The PDK used here is ASAP7 with modified .lib files: the timing, capacitance and power values were changed, while the .lef, .gds and wire RC files are unchanged. All results below are for the modified .lib, and differ from what the original PDK gives.

File: config.mk
export PLATFORM = asap7
export DESIGN_NAME = stop_watch_bcd
export DESIGN_NICKNAME = d
export VERILOG_FILES = /design/src/rtl/stop_watch_bcd.sv
export SDC_FILE = /design/constraint.sdc
export NUM_CORES = 1
export LEC_CHECK = 0
export ABC_CLOCK_PERIOD_IN_PS = 530
export BUFFER_PORTS_ARGS = -buffer_cell BUFx2_ASAP7_75t_R
export CAP_MARGIN = 10
export CORE_ASPECT_RATIO = 1.4
export CORE_MARGIN = 1
export CORE_UTILIZATION = 40
export CORNER = TC
export DETAILED_ROUTE_END_ITERATION = 10
export SLEW_MARGIN = 40
export SYNTH_ARGS = -nofsm -noshare
export SYNTH_HDL_FRONTEND = slang
export SYNTH_SLANG_ARGS = --single-unit
export TC_NLDM_LIB_FILES = /design/modified/asap7sc7p5t_AO_RVT_TT_nldm_211120.lib /design/modified/asap7sc7p5t_INVBUF_RVT_TT_nldm_220122.lib /design/modified/asap7sc7p5t_OA_RVT_TT_nldm_211120.lib /design/modified/asap7sc7p5t_SIMPLE_RVT_TT_nldm_211120.lib /design/modified/asap7sc7p5t_SEQ_RVT_TT_nldm_220123.lib
File: constraint.sdc
# times in ps, capacitances in fF
create_clock -name clk -period 530 [get_ports clk]
set_input_delay 106 -clock clk [delete_from_list [all_inputs] [get_ports clk]]
set_output_delay 106 -clock clk [all_outputs]
set_load 2 [all_outputs]
File: src/rtl/stop_watch_bcd.sv
// BCD stopwatch: tenths, seconds, MIN_DIGITS minute digits with IDLE/RUN/PAUSE control.
// Lap capture registers exist only when STOPWATCH_LAP_EN is defined.
module stop_watch_bcd #(
   parameter int CLK_DIV    = 4,
   parameter int MIN_DIGITS = 1,
   parameter bit WRAP       = 1'b1
) (
   input  logic                    clk,
   input  logic                    reset,
   input  logic                    start_resume,
   input  logic                    stop,
   input  logic                    clear,
   input  logic                    lap,
   output logic [4*MIN_DIGITS-1:0] min,
   output logic [3:0]              sec1,
   output logic [3:0]              sec0,
   output logic [3:0]              milSec0,
   output logic                    running,
   output logic                    overflow,
   output logic [4*MIN_DIGITS-1:0] lap_min,
   output logic [3:0]              lap_sec1,
   output logic [3:0]              lap_sec0,
   output logic [3:0]              lap_milSec0,
   output logic                    lap_valid
);
   localparam logic [1:0] S_IDLE  = 2'd0;
   localparam logic [1:0] S_RUN   = 2'd1;
   localparam logic [1:0] S_PAUSE = 2'd2;
   localparam int PW = (CLK_DIV > 2) ? $clog2(CLK_DIV) : 1;
   localparam logic [PW-1:0] PMAX = PW'(CLK_DIV - 1);

   logic [1:0]              state_q, state_d;
   logic [PW-1:0]           presc_q, presc_d;
   logic [4*MIN_DIGITS-1:0] min_q, min_d;
   logic [3:0]              s1_q, s1_d, s0_q, s0_d, ms_q, ms_d;
   logic                    ovf_q, ovf_d;
   logic                    tick, full, cy;

   assign tick = (state_q == S_RUN) && (presc_q == PMAX);

   always_comb begin
      full = (s1_q == 4'd5) && (s0_q == 4'd9) && (ms_q == 4'd9);
      for (int k = 0; k < MIN_DIGITS; k++)
         if (min_q[4*k +: 4] != 4'd9) full = 1'b0;
   end

   always_comb begin
      state_d = state_q;
      presc_d = presc_q;
      min_d   = min_q;
      s1_d    = s1_q;
      s0_d    = s0_q;
      ms_d    = ms_q;
      ovf_d   = WRAP ? 1'b0 : ovf_q;
      cy      = 1'b0;
      case (state_q)
         S_RUN: begin
            presc_d = tick ? '0 : presc_q + PW'(1);
            if (tick && full) begin
               ovf_d = 1'b1;
               if (WRAP) begin
                  min_d = '0; s1_d = '0; s0_d = '0; ms_d = '0;
               end
            end else if (tick) begin
               // Ripple the carry through every digit in one cycle; full scale is excluded above.
               cy = 1'b1;
               if (ms_q == 4'd9) ms_d = '0;
               else begin ms_d = ms_q + 4'd1; cy = 1'b0; end
               if (cy) begin
                  if (s0_q == 4'd9) s0_d = '0;
                  else begin s0_d = s0_q + 4'd1; cy = 1'b0; end
               end
               if (cy) begin
                  if (s1_q == 4'd5) s1_d = '0;
                  else begin s1_d = s1_q + 4'd1; cy = 1'b0; end
               end
               for (int k = 0; k < MIN_DIGITS; k++) begin
                  if (cy) begin
                     if (min_q[4*k +: 4] == 4'd9) min_d[4*k +: 4] = '0;
                     else begin min_d[4*k +: 4] = min_q[4*k +: 4] + 4'd1; cy = 1'b0; end
                  end
               end
            end
            if (stop || (tick && full && !WRAP)) state_d = S_PAUSE;
         end
         default: begin
            if (clear) begin
               state_d = S_IDLE;
               presc_d = '0;
               min_d   = '0; s1_d = '0; s0_d = '0; ms_d = '0;
               ovf_d   = 1'b0;
            end else if (start_resume && !stop && !ovf_q) begin
               state_d = S_RUN;
            end
         end
      endcase
   end

   always_ff @(posedge clk or negedge reset) begin
      if (!reset) begin
         state_q <= S_IDLE;
         presc_q <= '0;
         min_q   <= '0;
         s1_q    <= '0;
         s0_q    <= '0;
         ms_q    <= '0;
         ovf_q   <= 1'b0;
      end else begin
         state_q <= state_d;
         presc_q <= presc_d;
         min_q   <= min_d;
         s1_q    <= s1_d;
         s0_q    <= s0_d;
         ms_q    <= ms_d;
         ovf_q   <= ovf_d;
      end
   end

   assign min      = min_q;
   assign sec1     = s1_q;
   assign sec0     = s0_q;
   assign milSec0  = ms_q;
   assign running  = (state_q == S_RUN);
   assign overflow = ovf_q;

`ifdef STOPWATCH_LAP_EN
   logic [4*MIN_DIGITS-1:0] lap_min_q;
   logic [3:0]              lap_s1_q, lap_s0_q, lap_ms_q;
   logic                    lap_v_q;

   // Captures the pre-edge digits, so a tick on the same edge is not included.
   always_ff @(posedge clk or negedge reset) begin
      if (!reset) begin
         lap_min_q <= '0;
         lap_s1_q  <= '0;
         lap_s0_q  <= '0;
         lap_ms_q  <= '0;
         lap_v_q   <= 1'b0;
      end else if (state_q == S_RUN) begin
         if (lap) begin
            lap_min_q <= min_q;
            lap_s1_q  <= s1_q;
            lap_s0_q  <= s0_q;
            lap_ms_q  <= ms_q;
            lap_v_q   <= 1'b1;
         end
      end else if (clear) begin
         lap_v_q <= 1'b0;
      end
   end

   assign lap_min     = lap_min_q;
   assign lap_sec1    = lap_s1_q;
   assign lap_sec0    = lap_s0_q;
   assign lap_milSec0 = lap_ms_q;
   assign lap_valid   = lap_v_q;
`else
   logic unused_lap;
   assign unused_lap  = lap;
   assign lap_min     = '0;
   assign lap_sec1    = '0;
   assign lap_sec0    = '0;
   assign lap_milSec0 = '0;
   assign lap_valid   = 1'b0;
`endif
endmodule
File: asap7_excerpts/config.mk
# Excerpt of asap7/config.mk
# A value set with ?= is a default, which the design's own settings replace.
export DONT_USE_CELLS          = *x1p*_ASAP7* *xp*_ASAP7*
export DONT_USE_CELLS          += SDF* ICG*
export PLACE_DENSITY ?= 0.60
export MIN_ROUTING_LAYER       ?= M2
export MIN_CLK_ROUTING_LAYER   ?= M4
export MAX_ROUTING_LAYER       ?= M7
File: asap7_excerpts/tech.lef
# Excerpt of asap7/lef/asap7_tech_1x_201209.lef
LAYER M1
  TYPE ROUTING ;
  DIRECTION VERTICAL ;
  PITCH 0.036 ;
  WIDTH 0.018 ;
END M1
LAYER M2
  TYPE ROUTING ;
  DIRECTION HORIZONTAL ;
  WIDTH 0.018 ;
  PITCH 0.045 0.036 ;
END M2
LAYER M3
  TYPE ROUTING ;
  DIRECTION VERTICAL ;
  PITCH 0.036 ;
  WIDTH 0.018 ;
END M3
LAYER M4
  TYPE ROUTING ;
  DIRECTION HORIZONTAL ;
  PITCH 0.048 ;
  WIDTH 0.024 ;
END M4
LAYER M5
  TYPE ROUTING ;
  DIRECTION VERTICAL ;
  PITCH 0.048 ;
  WIDTH 0.024 ;
END M5
LAYER M6
  TYPE ROUTING ;
  DIRECTION HORIZONTAL ;
  PITCH 0.064 ;
  WIDTH 0.032 ;
END M6
LAYER M7
  TYPE ROUTING ;
  DIRECTION VERTICAL ;
  PITCH 0.064 ;
  WIDTH 0.032 ;
  TYPE ROUTING ;
  DIRECTION VERTICAL ;
END M7
# Excerpt of asap7/lef/asap7sc7p5t_28_R_1x_220121a.lef
SITE asap7sc7p5t
  CLASS CORE ;
  SIZE 0.054 BY 0.270 ;
END asap7sc7p5t
File: asap7_excerpts/setRC.tcl
# Excerpt of asap7/setRC.tcl
# Resistance in kohm and capacitance in fF, per um of wire. Final timing uses extracted values instead.
set_layer_rc -layer M2 -resistance 4.62311E-02 -capacitance 1.84542E-01
set_layer_rc -layer M3 -resistance 3.63251E-02 -capacitance 1.53955E-01
set_layer_rc -layer M4 -resistance 2.03083E-02 -capacitance 1.89434E-01
set_layer_rc -layer M5 -resistance 1.93005E-02 -capacitance 1.71593E-01
set_layer_rc -layer M6 -resistance 1.18619E-02 -capacitance 1.76146E-01
set_layer_rc -layer M7 -resistance 1.25311E-02 -capacitance 1.47030E-01
set_wire_rc -signal -resistance 3.23151E-02 -capacitance 1.73323E-01
set_wire_rc -clock -resistance 5.13971E-02 -capacitance 1.44549E-01
File: asap7_excerpts/modified/cells.lib
/* Modified .lib (not the original ASAP7 values) */
/* Excerpt of the modified library that the flow read. Cells: for some kinds of gate, the type with
   the most instances after synthesis (run 1). It also covers part of the worst setup path after
   layout (run 1). Some of that path's arcs have their delay table, with only the index points near
   the path's slews and loads. Further tables are examples, with their first few index points only.
   All files have the units and conditions of the first. Everything else is left out. */
/* /design/modified/asap7sc7p5t_AO_RVT_TT_nldm_211120.lib (modified) */
library (asap7sc7p5t_AO_RVT_TT_nldm_211120) {
  delay_model : table_lookup;
  capacitive_load_unit (1,ff);
  leakage_power_unit : "1pW";
  time_unit : "1ps";
  voltage_unit : "1V";
  nom_voltage : 0.7;
  lu_table_template (delay_template_7x7_x1) {
    variable_1 : input_net_transition;
    variable_2 : total_output_net_capacitance;
  }
  power_lut_template (power_template_7x7_x1) {
    variable_1 : input_transition_time;
    variable_2 : total_output_net_capacitance;
  }
  cell (AO21x1_ASAP7_75t_R) {
    area : 0.08748;
    leakage_power () {
      value : 77.6531;
    }
    pin (Y) {
      direction : output;
      function : "(A1 * A2) + (B)";
      max_capacitance : 46.08;
      timing () {
        related_pin : "A1";
        timing_sense : positive_unate;
        timing_type : combinational;
        cell_rise (delay_template_7x7_x1) {
          index_1 ("5, 10");
          index_2 ("0.72, 1.44, 2.88");
          values ( \
            "13.9677, 16.7091, 21.6907", \
            "14.8958, 17.6359, 22.6129" \
          );
        }
      }
      internal_power () {
        related_pin : "B";
        when : "(!A1 * !A2)";
        rise_power (power_template_7x7_x1) {
          index_1 ("5, 10");
          index_2 ("0.72, 1.44");
          values ( \
            "0.0970291, 0.100921", \
            "0.0930355, 0.0967075" \
          );
        }
      }
    }
    pin (A1) {
      direction : input;
      capacitance : 0.467061;
    }
    pin (A2) {
      direction : input;
      capacitance : 0.478817;
    }
    pin (B) {
      direction : input;
      capacitance : 0.479419;
    }
  }
}
/* /design/modified/asap7sc7p5t_INVBUF_RVT_TT_nldm_220122.lib (modified) */
library (asap7sc7p5t_INVBUF_RVT_TT_nldm_211120) {
  lu_table_template (delay_template_7x7_x1) {
    variable_1 : input_net_transition;
    variable_2 : total_output_net_capacitance;
  }
  power_lut_template (power_template_7x7_x1) {
    variable_1 : input_transition_time;
    variable_2 : total_output_net_capacitance;
  }
  cell (BUFx2_ASAP7_75t_R) {
    area : 0.0729;
    leakage_power () {
      value : 73.67;
    }
    pin (Y) {
      direction : output;
      function : "A";
      max_capacitance : 92.16;
      timing () {
        related_pin : "A";
        timing_sense : positive_unate;
        timing_type : combinational;
        cell_rise (delay_template_7x7_x1) {
          index_1 ("40, 80, 160");
          index_2 ("1.44, 2.88");
          values ( \
            "18.7878, 21.1072", \
            "23.7833, 26.1718", \
            "30.362, 32.9595" \
          );
        }
      }
      internal_power () {
        related_pin : "A";
        rise_power (power_template_7x7_x1) {
          index_1 ("5, 10");
          index_2 ("1.44, 2.88, 5.76");
          values ( \
            "0.185959, 0.194851, 0.202882", \
            "0.182058, 0.190213, 0.199307" \
          );
        }
      }
    }
    pin (A) {
      direction : input;
      capacitance : 0.45948;
    }
  }
  cell (INVx1_ASAP7_75t_R) {
    area : 0.04374;
    leakage_power () {
      value : 22.5099;
    }
    pin (Y) {
      direction : output;
      function : "!A";
      max_capacitance : 46.08;
      timing () {
        related_pin : "A";
        timing_sense : negative_unate;
        timing_type : combinational;
        cell_rise (delay_template_7x7_x1) {
          index_1 ("20, 40");
          index_2 ("1.44, 2.88, 5.76, 11.52");
          values ( \
            "11.1461, 15.4502, 23.694, 40.1805", \
            "15.11, 20.6124, 29.1722, 45.6345" \
          );
        }
      }
    }
    pin (A) {
      direction : input;
      capacitance : 0.607529;
    }
  }
}
/* /design/modified/asap7sc7p5t_OA_RVT_TT_nldm_211120.lib (modified) */
library (asap7sc7p5t_OA_RVT_TT_nldm_211120) {
  lu_table_template (delay_template_7x7_x1) {
    variable_1 : input_net_transition;
    variable_2 : total_output_net_capacitance;
  }
  cell (OAI21x1_ASAP7_75t_R) {
    area : 0.11664;
    leakage_power () {
      value : 70.0425;
    }
    pin (Y) {
      direction : output;
      function : "(!A1 * !A2) + (!B)";
      max_capacitance : 46.08;
      timing () {
        related_pin : "A1";
        timing_sense : negative_unate;
        timing_type : combinational;
        cell_rise (delay_template_7x7_x1) {
          index_1 ("5, 10, 20");
          index_2 ("0.72, 1.44, 2.88");
          values ( \
            "7.02549, 8.96335, 12.8093", \
            "8.05705, 10.0144, 13.8846", \
            "10.1967, 12.2556, 16.1393" \
          );
        }
      }
    }
    pin (A1) {
      direction : input;
      capacitance : 1.02341;
    }
    pin (A2) {
      direction : input;
      capacitance : 0.876297;
    }
    pin (B) {
      direction : input;
      capacitance : 1.15063;
    }
  }
}
/* /design/modified/asap7sc7p5t_SIMPLE_RVT_TT_nldm_211120.lib (modified) */
library (asap7sc7p5t_SIMPLE_RVT_TT_nldm_211120) {
  lu_table_template (delay_template_7x7_x1) {
    variable_1 : input_net_transition;
    variable_2 : total_output_net_capacitance;
  }
  cell (AND3x1_ASAP7_75t_R) {
    area : 0.08748;
    leakage_power () {
      value : 69.5244;
    }
    pin (Y) {
      direction : output;
      function : "(A * B * C)";
      max_capacitance : 46.08;
      timing () {
        related_pin : "A";
        timing_sense : positive_unate;
        timing_type : combinational;
        cell_rise (delay_template_7x7_x1) {
          index_1 ("5, 10, 20");
          index_2 ("0.72, 1.44, 2.88");
          values ( \
            "13.1419, 15.4114, 19.2925", \
            "13.9194, 16.2172, 20.0538", \
            "15.6391, 17.8708, 21.7452" \
          );
        }
      }
    }
    pin (A) {
      direction : input;
      capacitance : 0.654628;
    }
    pin (B) {
      direction : input;
      capacitance : 0.613847;
    }
    pin (C) {
      direction : input;
      capacitance : 0.613042;
    }
  }
  cell (NAND2x1_ASAP7_75t_R) {
    area : 0.08748;
    leakage_power () {
      value : 50.1795;
    }
    pin (Y) {
      direction : output;
      function : "(!A) + (!B)";
      max_capacitance : 46.08;
      timing () {
        related_pin : "B";
        timing_sense : negative_unate;
        timing_type : combinational;
        cell_fall (delay_template_7x7_x1) {
          index_1 ("20, 40");
          index_2 ("2.88, 5.76");
          values ( \
            "12.0671, 17.6702", \
            "15.7536, 22.2732" \
          );
        }
      }
    }
    pin (A) {
      direction : input;
      capacitance : 0.92087;
    }
    pin (B) {
      direction : input;
      capacitance : 0.921008;
    }
  }
  cell (NOR2x1_ASAP7_75t_R) {
    area : 0.08748;
    leakage_power () {
      value : 60.7265;
    }
    pin (Y) {
      direction : output;
      function : "(!A * !B)";
      max_capacitance : 46.08;
      timing () {
        related_pin : "A";
        timing_sense : negative_unate;
        timing_type : combinational;
        cell_rise (delay_template_7x7_x1) {
          index_1 ("5, 10, 20");
          index_2 ("0.72, 1.44");
          values ( \
            "5.69764, 7.42002", \
            "6.6207, 8.35668", \
            "8.08626, 10.018" \
          );
        }
      }
    }
    pin (A) {
      direction : input;
      capacitance : 1.07146;
    }
    pin (B) {
      direction : input;
      capacitance : 1.08838;
    }
  }
  cell (OR3x1_ASAP7_75t_R) {
    area : 0.08748;
    leakage_power () {
      value : 51.369;
    }
    pin (Y) {
      direction : output;
      function : "(A) + (B) + (C)";
      max_capacitance : 46.08;
      timing () {
        related_pin : "A";
        timing_sense : positive_unate;
        timing_type : combinational;
        cell_rise (delay_template_7x7_x1) {
          index_1 ("5, 10");
          index_2 ("0.72, 1.44, 2.88");
          values ( \
            "12.5064, 15.3831, 20.8499", \
            "14.0816, 16.9528, 22.4282" \
          );
        }
      }
    }
    pin (A) {
      direction : input;
      capacitance : 0.467292;
    }
    pin (B) {
      direction : input;
      capacitance : 0.436919;
    }
    pin (C) {
      direction : input;
      capacitance : 0.437145;
    }
  }
  cell (TIEHIx1_ASAP7_75t_R) {
    area : 0.04374;
    leakage_power () {
      value : 0.561173;
    }
    pin (H) {
      direction : output;
      function : "1";
    }
  }
  cell (XNOR2x2_ASAP7_75t_R) {
    area : 0.16038;
    leakage_power () {
      value : 130.095;
    }
    pin (Y) {
      direction : output;
      function : "(A * B) + (!A * !B)";
      max_capacitance : 92.16;
      timing () {
        related_pin : "A";
        timing_sense : positive_unate;
        timing_type : combinational;
        when : "B";
        cell_rise (delay_template_7x7_x1) {
          index_1 ("5, 10");
          index_2 ("1.44, 2.88, 5.76");
          values ( \
            "18.3222, 21.4143, 26.7245", \
            "19.2882, 22.3799, 27.6912" \
          );
        }
      }
    }
    pin (A) {
      direction : input;
      capacitance : 1.10883;
    }
    pin (B) {
      direction : input;
      capacitance : 1.072;
    }
  }
}
/* /design/modified/asap7sc7p5t_SEQ_RVT_TT_nldm_220123.lib (modified) */
library (asap7sc7p5t_SEQ_RVT_TT_nldm_220123) {
  lu_table_template (delay_template_7x7) {
    variable_1 : input_net_transition;
    variable_2 : total_output_net_capacitance;
  }
  power_lut_template (passive_power_template_7x1) {
    variable_1 : input_transition_time;
  }
  cell (DFFASRHQNx1_ASAP7_75t_R) {
    area : 0.37908;
    leakage_power () {
      value : 213.531;
    }
    pin (QN) {
      direction : output;
      function : "IQN";
      max_capacitance : 46.08;
      timing () {
        related_pin : "CLK";
        timing_sense : non_unate;
        timing_type : rising_edge;
        cell_fall (delay_template_7x7) {
          index_1 ("20, 40");
          index_2 ("1.44, 2.88, 5.76");
          values ( \
            "46.1483, 52.7835, 62.5885", \
            "50.2838, 56.9209, 66.7289" \
          );
        }
      }
    }
    pin (CLK) {
      direction : input;
      capacitance : 0.393464;
      internal_power () {
        when : "(!D * !RESETN * !SETN * !QN)";
        rise_power (passive_power_template_7x1) {
          index_1 ("5, 10, 20");
          values ( \
            "0.269684, 0.266749, 0.26182" \
          );
        }
      }
    }
    pin (D) {
      direction : input;
      capacitance : 0.477427;
    }
    pin (RESETN) {
      direction : input;
      capacitance : 0.628821;
    }
    pin (SETN) {
      direction : input;
      capacitance : 0.917532;
    }
    ff (IQN,IQNN) {
      clear : "!SETN";
      clocked_on : "CLK";
      next_state : "!D";
      preset : "!RESETN";
    }
  }
}
(results with the modified .lib)
# The excerpt's cells in the synthesized netlist (run 1)
synth_cell_usage:
  columns: ["lib_cell", "count", "area_um2"]
  rows:
  - ["BUFx2", 24, 1.750]
  - ["INVx1", 23, 1.006]
  - ["DFFASRHQNx1", 21, 7.961]
  - ["AO21x1", 12, 1.050]
  - ["AND3x1", 8, 0.700]
  - ["OR3x1", 7, 0.612]
  - ["NAND2x1", 5, 0.437]
  - ["NOR2x1", 5, 0.437]
  - ["OAI21x1", 4, 0.467]
  - ["XNOR2x2", 2, 0.321]
  - ["TIEHIx1", 1, 0.044]
  - ["other types (20)", 48, 5.745]
  - ["total", 160, 20.529]

# Worst setup path after layout (run 1), arc by arc
# With extracted wires. A load is pins plus wire; the timer also models wire resistance, so a delay can differ from the table's value at that load.
layout_launch:
  path_type: "reg2out"
  launch_clk_at_ps: 29.2
layout_arcs:
  columns: ["lib_cell", "pins", "edge_in_out", "wire_delay_in_ps", "input_slew_ps", "fanout", "output_load_fF", "arc_delay_ps"]
  rows:
  - ["DFFASRHQNx1", "CLK to QN", "rise to fall", 0.0, 21.2, 3, 2.68, 51.9]
  - ["INVx1", "A to Y", "fall to rise", 0.4, 27.3, 4, 2.68, 16.6]
  - ["NAND2x1", "B to Y", "rise to fall", 0.2, 21.8, 5, 4.85, 16.1]
  - ["INVx1", "A to Y", "fall to rise", 0.5, 25.6, 14, 10.88, 39.0]
  - ["BUFx2", "A to Y", "rise to rise", 2.2, 75.8, 1, 2.20, 24.4]
layout_path_end:
  arrival_ps: 180.7
  required_ps: 424.0
  slack_ps: 243.3

(results with the modified .lib)
==> reports/qor.tcl, run 1 <==
set qor(run_status) {finished clean}
set qor(synth.area.top_cells) {DFFASRHQNx1, BUFx2, AO21x1}
set qor(grt_pass1_wl_um) 648
set qor(min_from) {state_q[0]$_DFFE_PN0P_}
set qor(synthesis.area_sq_um) 20.5
set qor(timing.reg2reg.setup_slack_ps) 293
set qor(rows) 31
set qor(synthTopCellsByCount) {BUFx2, INVx1, DFFASRHQNx1}
set qor(ys_seq_area_share_pct) 38.8
set qor(worst_ep_arrival_time_ps) 181
set qor(achievable-frequency_mhz) 3490
set qor(htreeDepth) 1
set qor(cts-root-buf) {BUFx2}
set qor(cts.repair.resized) 0
set qor(yosysTopAreaCell) {DFFASRHQNx1}
set qor(postLayoutSetupSlackWorst_ps) 243
set qor(cts_tree) {built}
set qor(detailed_place_hpwl_um) 310
set qor(critical_path.endpoint_type) {output port}
set qor(synth_cells) 160
set qor(finalMaxSlewViolations) 0
set qor(drtAntennaViolNets) 0
set qor(tightestPinTransition_ps) 82.0
set qor(critical_path.reg2reg.endpoint) {sec0[3]$_DFFE_PN0P_}
set qor(cts_hold_buf) 0
set qor(power.leakage_uw) 0.00955
set qor(clkLatencyLatePin_ps) 30
set qor(worstSetupPathType) {reg -> out}
set qor(grt.total_usage_pct) 5.89
set qor(detailedRoute.firstPassIterationCount) 2
set qor(cts_setup_buffers) 0
set qor(holdCritPathClass) {reg -> reg}
set qor(power_density_nw_per_um2) 4010
set qor(postPlaceCellArea_sq_um) 23.5
set qor(vias_in_the_first_global_route) 1414
set qor(wire_per_inst_um) 1.52
set qor(ys_seq_elements) 21
set qor(setup_viol) 0
set qor(grt_overflow) 0
set qor(r2r-start) {state_q[1]$_DFFE_PN0P_}
set qor(post-route-min-period_ps) 287
set qor(netlist.area_leader.share_pct) 38.8
set qor(synthMostInstantiatedCell) {BUFx2}
set qor(maxCapViolations) 0
set qor(finalWeightedCongestion) 0.510
set qor(layout.filler_cells) 275
set qor(path_max_fanout) 14
set qor(regArea_sq_um) 7.96
set qor(route.detailed.vias_per_inst) 5.62
set qor(p_total_uw) 95.4
set qor(ir_drop_mv) 0.917
set qor(finish.net_count) 203
set qor(whs_path_depth) 1
set qor(max-clock-path-buffers) 2
set qor(cts_buffers) 3
set qor(number_of_antenna_repair_diodes) 0
set qor(finClkSkew_ps) 2.90
set qor(die_w_um) 8.05
set qor(fin_area_sq_um) 23.8
set qor(post_synth_num_cell_types) 31
set qor(io_buffer_count) 22
set qor(vias) 1451
set qor(areaGrowthSynthToFinish_pct) 16.0
set qor(final_layout_size_suffix_gt1_share_pct) 26.0
set qor(postSynthAreaPerCell_sq_um) 0.128
set qor(placement.setup.worst_slack_ps) 243
set qor(critPathRequiredTime_ps) 424
set qor(numClockSinks) 21
set qor(finalSetupTns_ps) 0
set qor(dieArea_sq_um) 84.4
set qor(rsz0062_at_grt) {false}
set qor(number_of_design_rule_violations_left_by_the_first_detailed_router_iteration) 25
set qor(floorplan.initialDensity_pct) 40.9
set qor(async_set_or_reset_register_ratio_after_synthesis_pct) 100
set qor(hold_end) {state_q[0]$_DFFE_PN0P_}
set qor(multi_input_combinational_cell_area_sq_um) 9.33
set qor(worst_setup_hold_path_clk_slew_ps) 21
set qor(pin_count) 41
set qor(worst-r2r-cell-count) 5
set qor(critPathLaunchType) {flip-flop}
set qor(timing.max_slew.rel_slack_pct) 74.4
set qor(yosys_warnings) 1
set qor(yosys_most_used_dff) {DFFASRHQNx1}
set qor(core_outline_area_sq_um) 50.2
set qor(timing.final.crit_share_pct) 54.1
set qor(grt_max_degree) 22
set qor(hold_violations) 0
set qor(wirelength_um) 393
set qor(floorplan.die.height_um) 10.5
set qor(route.detailed.drc) 0
==> layer usage <==
| layer | global-route usage [%] | part of all wire, % | routed length, um |
|---|---|---|---|
| M6 | 0 | 0 | 0 |
| M2 | 12.0 | 36 | 143 |
| M3 | 12.4 | 52 | 205 |
| M4 | 1.55 | 5.9 | 23 |
| M7 | 0 | 0 | 0 |
| M5 | 2.74 | 5.3 | 21 |
==> area by class of cell <==
cell class	count	share of cell area, %
Sequential cell	21	33.4
Inverter	25	4.90
Tap cell	62	7.59
Multi-Input combinational cell	86	39.2
Timing Repair Buffer	22	6.73
Clock buffer	4	1.22
Tie cell	38	6.98
==> flip-flops by register name (all words and copies together) (netlist names) <==
signal,count
presc_q,2
sec0,4
overflow,1
sec1,4
min,4
milSec0,4
state_q,2
==> stage by stage <==
step	hold slack (ps)	utilization (%)	std cells
after floorplan	39.9	-	196
after global placement	42.6	46.9	254
after detailed placement	44.0	46.9	254
after CTS	43.5	47.5	258
after global routing	45.0	47.5	258
final	43.0	47.5	258
==> how the worst max path moves through the flow <==
stage | startpoint | to | slack (ps)
after floorplan | clear | sec0[3]$_DFFE_PN0P_ | 293
after global placement | clear | sec0[3]$_DFFE_PN0P_ | 246
after detailed placement | clear | sec0[3]$_DFFE_PN0P_ | 243
after CTS | state_q[0]$_DFFE_PN0P_ | running | 243
after global routing | state_q[0]$_DFFE_PN0P_ | running | 235
final | state_q[0]$_DFFE_PN0P_ | running | 243
==> cell usage in the layout, fill, tap and decap left out, types with 4 or more instances in the layout <==
master,netlist,routed
NAND2x1,5,5
OAI21x1,4,4
TIELOx1,1,17
OR3x1,7,7
AND4x1,6,6
AND2x2,6,6
INVx1,23,23
AO21x1,12,12
OR2x2,4,4
DFFASRHQNx1,21,21
OR4x1,4,4
OR5x1,4,4
NOR2x1,5,5
AND3x1,8,8
BUFx2,24,26
TIEHIx1,1,21
==> logic make-up (layout without fill, tap and decap cells) <==
kind of cell	after synthesis	in the layout	share of synthesized area, %
buf+inv	51	51	15.3
compound gates	34	34	21.0
xor+xnor	2	2	1.56
flops	21	21	38.8
simple gates	50	50	22.9
other cells	2	38	0.426
==> critical path, stage by stage, from the launching register on <==
cell	delay, ps
DFFASRHQNx1	52
INVx1	17
NAND2x1	16
INVx1	39
BUFx2	24
==> report_power, final <==
part / total [uW] / switching, uW / leakage, uW / internal, uW
Clock: 21.1 / 12.7 / 0.000147 / 8.31
Combinational: 34.2 / 19.7 / 0.00714 / 14.5
Sequential: 40.2 / 4.84 / 0.00226 / 35.4
Total: 95.4 / 37.2 / 0.00955 / 58.2
Note: power is estimated with default switching activity, not from simulation.
==> run 2: changes to the inputs <==
- ABC_AREA: default -> 1
- ABC_CLOCK_PERIOD_IN_PS: 530 -> 230
- PLACE_DENSITY: default -> 0.65
- clock period: 530 -> 230 ps (I/O delays scaled with it)
(results with the modified .lib)
==> run 2 against run 1 <==
Net effect:
- synthesized cell count rose by 17%
- critical path depth shrank 1
- combinational power rose to 2.8 times the previous value
==> reports/qor.tcl, run 2 <==
set qor(layout.filler_cells) 359
set qor(crit_family) {flip-flops}
set qor(route.detailed.vias_per_inst) 5.04
set qor(final_cell_mix) {NOR2x1, BUFx2}
set qor(grt_max_degree) 22
set qor(number_of_antenna_repair_diodes) 0
set qor(cts_hold_buf) 0
set qor(route.detailed.drc) 0
set qor(finish.net_count) 232
set qor(die_w_um) 8.51
set qor(vias_in_the_first_global_route) 1485
set qor(finClkSkew_ps) 2.62
set qor(numClockSinks) 21
set qor(timing.max_slew.rel_slack_pct) 69.6
set qor(cts_setup_buffers) 0
set qor(yosysTopAreaCell) {DFFASRHQNx1}
set qor(max-clock-path-buffers) 2
set qor(critPathRequiredTime_ps) 184
set qor(cts_tree) {built}
set qor(ir_drop_mv) 2.28
set qor(crit_path_cell_trace) {INVx1 -> NOR2x1 -> BUFx2}
set qor(run_status) {finished clean}
set qor(rows) 33
set qor(cp.buffers_inverters) 2
set qor(power.leakage_uw) 0.0108
set qor(timing.final.crit_share_pct) 88.5
set qor(setup_viol) 0
set qor(number_of_design_rule_violations_left_by_the_first_detailed_router_iteration) 9
set qor(finalMaxSlewViolations) 0
set qor(ys_seq_area_share_pct) 33.6
set qor(pin_count) 41
set qor(drtAntennaViolNets) 0
set qor(postLayoutCoreUtil_pct) 46.5
set qor(ys_seq_elements) 21
set qor(wire_per_inst_um) 1.26
set qor(cts_buffers) 3
set qor(grt_pass1_wl_um) 623
set qor(postSynthAreaPerCell_sq_um) 0.127
set qor(netlist.area_leader.share_pct) 33.6
set qor(synth.area.top_cells) {DFFASRHQNx1, OAI21x1, NOR2x1}
set qor(detailedRoute.firstPassIterationCount) 2
set qor(floorplan.die.height_um) 11.1
set qor(layout.cells.non_filler) 291
set qor(holdCritPathClass) {in -> async}
set qor(async_set_or_reset_register_ratio_after_synthesis_pct) 100
set qor(synthesis.area_sq_um) 23.7
set qor(post_synth_num_cell_types) 27
set qor(worst_path_max_delay_cell) {DFFASRHQNx1}
set qor(rsz0062_at_grt) {false}
set qor(wirelength_um) 366
set qor(finalSetupTns_ps) 0
set qor(power_density_nw_per_um2) 9250
set qor(grt.total_usage_pct) 5.21
set qor(finalWeightedCongestion) 0.500
set qor(final_layout_size_suffix_gt1_share_pct) 23.6
set qor(hold_violations) 0
set qor(synthTopCellsByCount) {NOR2x1, DFFASRHQNx1, INVx1, NAND2x1, OAI21x1}
set qor(synthMostInstantiatedCell) {NOR2x1}
set qor(core_outline_area_sq_um) 57.7
set qor(cts.repair.resized) 0
set qor(htreeDepth) 1
set qor(areaGrowthSynthToFinish_pct) 13.3
set qor(synth_cells) 187
set qor(worstSetupPathType) {reg -> out}
set qor(io_buffer_count) 22
set qor(path_max_fanout) 13
set qor(cts-root-buf) {BUFx2}
set qor(yosys_most_used_dff) {DFFASRHQNx1}
set qor(critical_path.endpoint_type) {output port}
set qor(p_total_uw) 249
set qor(worst_setup_hold_path_clk_slew_ps) 24
set qor(place.detailed.instances) 287
set qor(floorplan.initialDensity_pct) 41.1
set qor(yosys_warnings) 1
set qor(maxCapViolations) 0
set qor(detailed_place_hpwl_um) 303
set qor(vias) 1467
set qor(critPathLaunchType) {flip-flop}
set qor(grt_overflow) 0
set qor(dieArea_sq_um) 94.5
set qor(slowest_delay_ps) 55
set qor(achievable-frequency_mhz) 4910
set qor(worst_hold_slack_ps) 18.4
set qor(post-route-min-period_ps) 203
set qor(worst_ep_arrival_time_ps) 158
set qor(tightestPinTransition_ps) 97.2
set qor(clkLatencyLatePin_ps) 30
==> run 2: cell types whose count changed in the layout (fill, tap and decap cells not counted), moves of 5 or more <==
cell     delta
AO21x1     -10
NAND3x1     +7
AND4x1      -5
NAND2x1    +16
NAND2x2     +7
OAI21x1    +17
INVx2       +7
NOR2x1     +20
==> run 2: kinds of logic (layout without fill, tap and decap cells) <==
| kind of cell | Yosys count | count (layout) | share of synthesized area [%] |
|---|---|---|---|
| AOI/OAI and AO/OA | 32 | 32 | 15.3 |
| and+or+nand+nor | 73 | 73 | 31.3 |
| xor gates and xnor gates | 6 | 6 | 4.06 |
| DFF | 21 | 21 | 33.6 |
| buffers and inverters | 53 | 55 | 15.4 |
| other | 2 | 38 | 0.369 |
==> run 2: area by class of cell <==
class | count | area, sq um | share of cell area (%)
Multi-Input combinational cell | 111 | 12.0 | 44.7
Sequential cell | 21 | 7.96 | 29.6
Tap cell | 66 | 1.92 | 7.16
Timing Repair Buffer | 23 | 1.69 | 6.29
Tie cell | 38 | 1.66 | 6.19
Inverter | 28 | 1.34 | 4.99
Clock buffer | 3 | 0.219 | 0.814
Clock inverter | 1 | 0.0583 | 0.217
==> run 2: power by group <==
part / leakage (uW) / switching [uW] / total, uW / internal, uW
Combinational: 0.00844 / 57.7 / 96.9 / 39.2
Clock: 0.000133 / 31.1 / 46.6 / 15.5
Sequential: 0.00226 / 19.2 / 105 / 85.9
Total: 0.0108 / 108 / 249 / 141
==> run 2: final timing paths <==
check,startpoint,depth (start not counted),to,slack [ps]
worst max register to register,sec0[1]$_DFFE_PN0P_,7,min[3]$_DFFE_PN0P_,49
worst max-delay path,state_q[1]$_DFFE_PN0P_,3,running,27
max in group asynchronous,reset,1,sec0[1]$_DFFE_PN0P_,196
worst min-delay path,reset,1,min[2]$_DFFE_PN0P_,18
min in group clk,stop,2,state_q[1]$_DFFE_PN0P_,31
worst min register to register,min[0]$_DFFE_PN0P_,1,min[0]$_DFFE_PN0P_,50
==> run 2: metal layers <==
layer  vias up  track usage, %  routed length, um
M1         597               -                  -
M2         784            9.90                121
M3          65            11.3                191
M4          21            1.69                 34
M5           0            2.44                 19
M6           0               0                  0
M7           -               0                  0
==> run 2: worst register-to-register path: cells and delay by family (launching register included) <==
family                 cells  stage delay [ps]
buffers and inverters      1               15
AND/OR/NAND/NOR            4               34
AO/OA/AOI/OAI              2               62
flip-flops                 1               57
==> run 2: metrics by stage <==
step	setup slack (ps)	area, sq um
2_1_floorplan	74.0	25.3
3_3_place_gp	52.7	26.6
3_5_place_dp	52.4	26.6
4_1_cts	23.4	26.9
5_1_grt	19.6	26.9
6_report	26.5	26.9
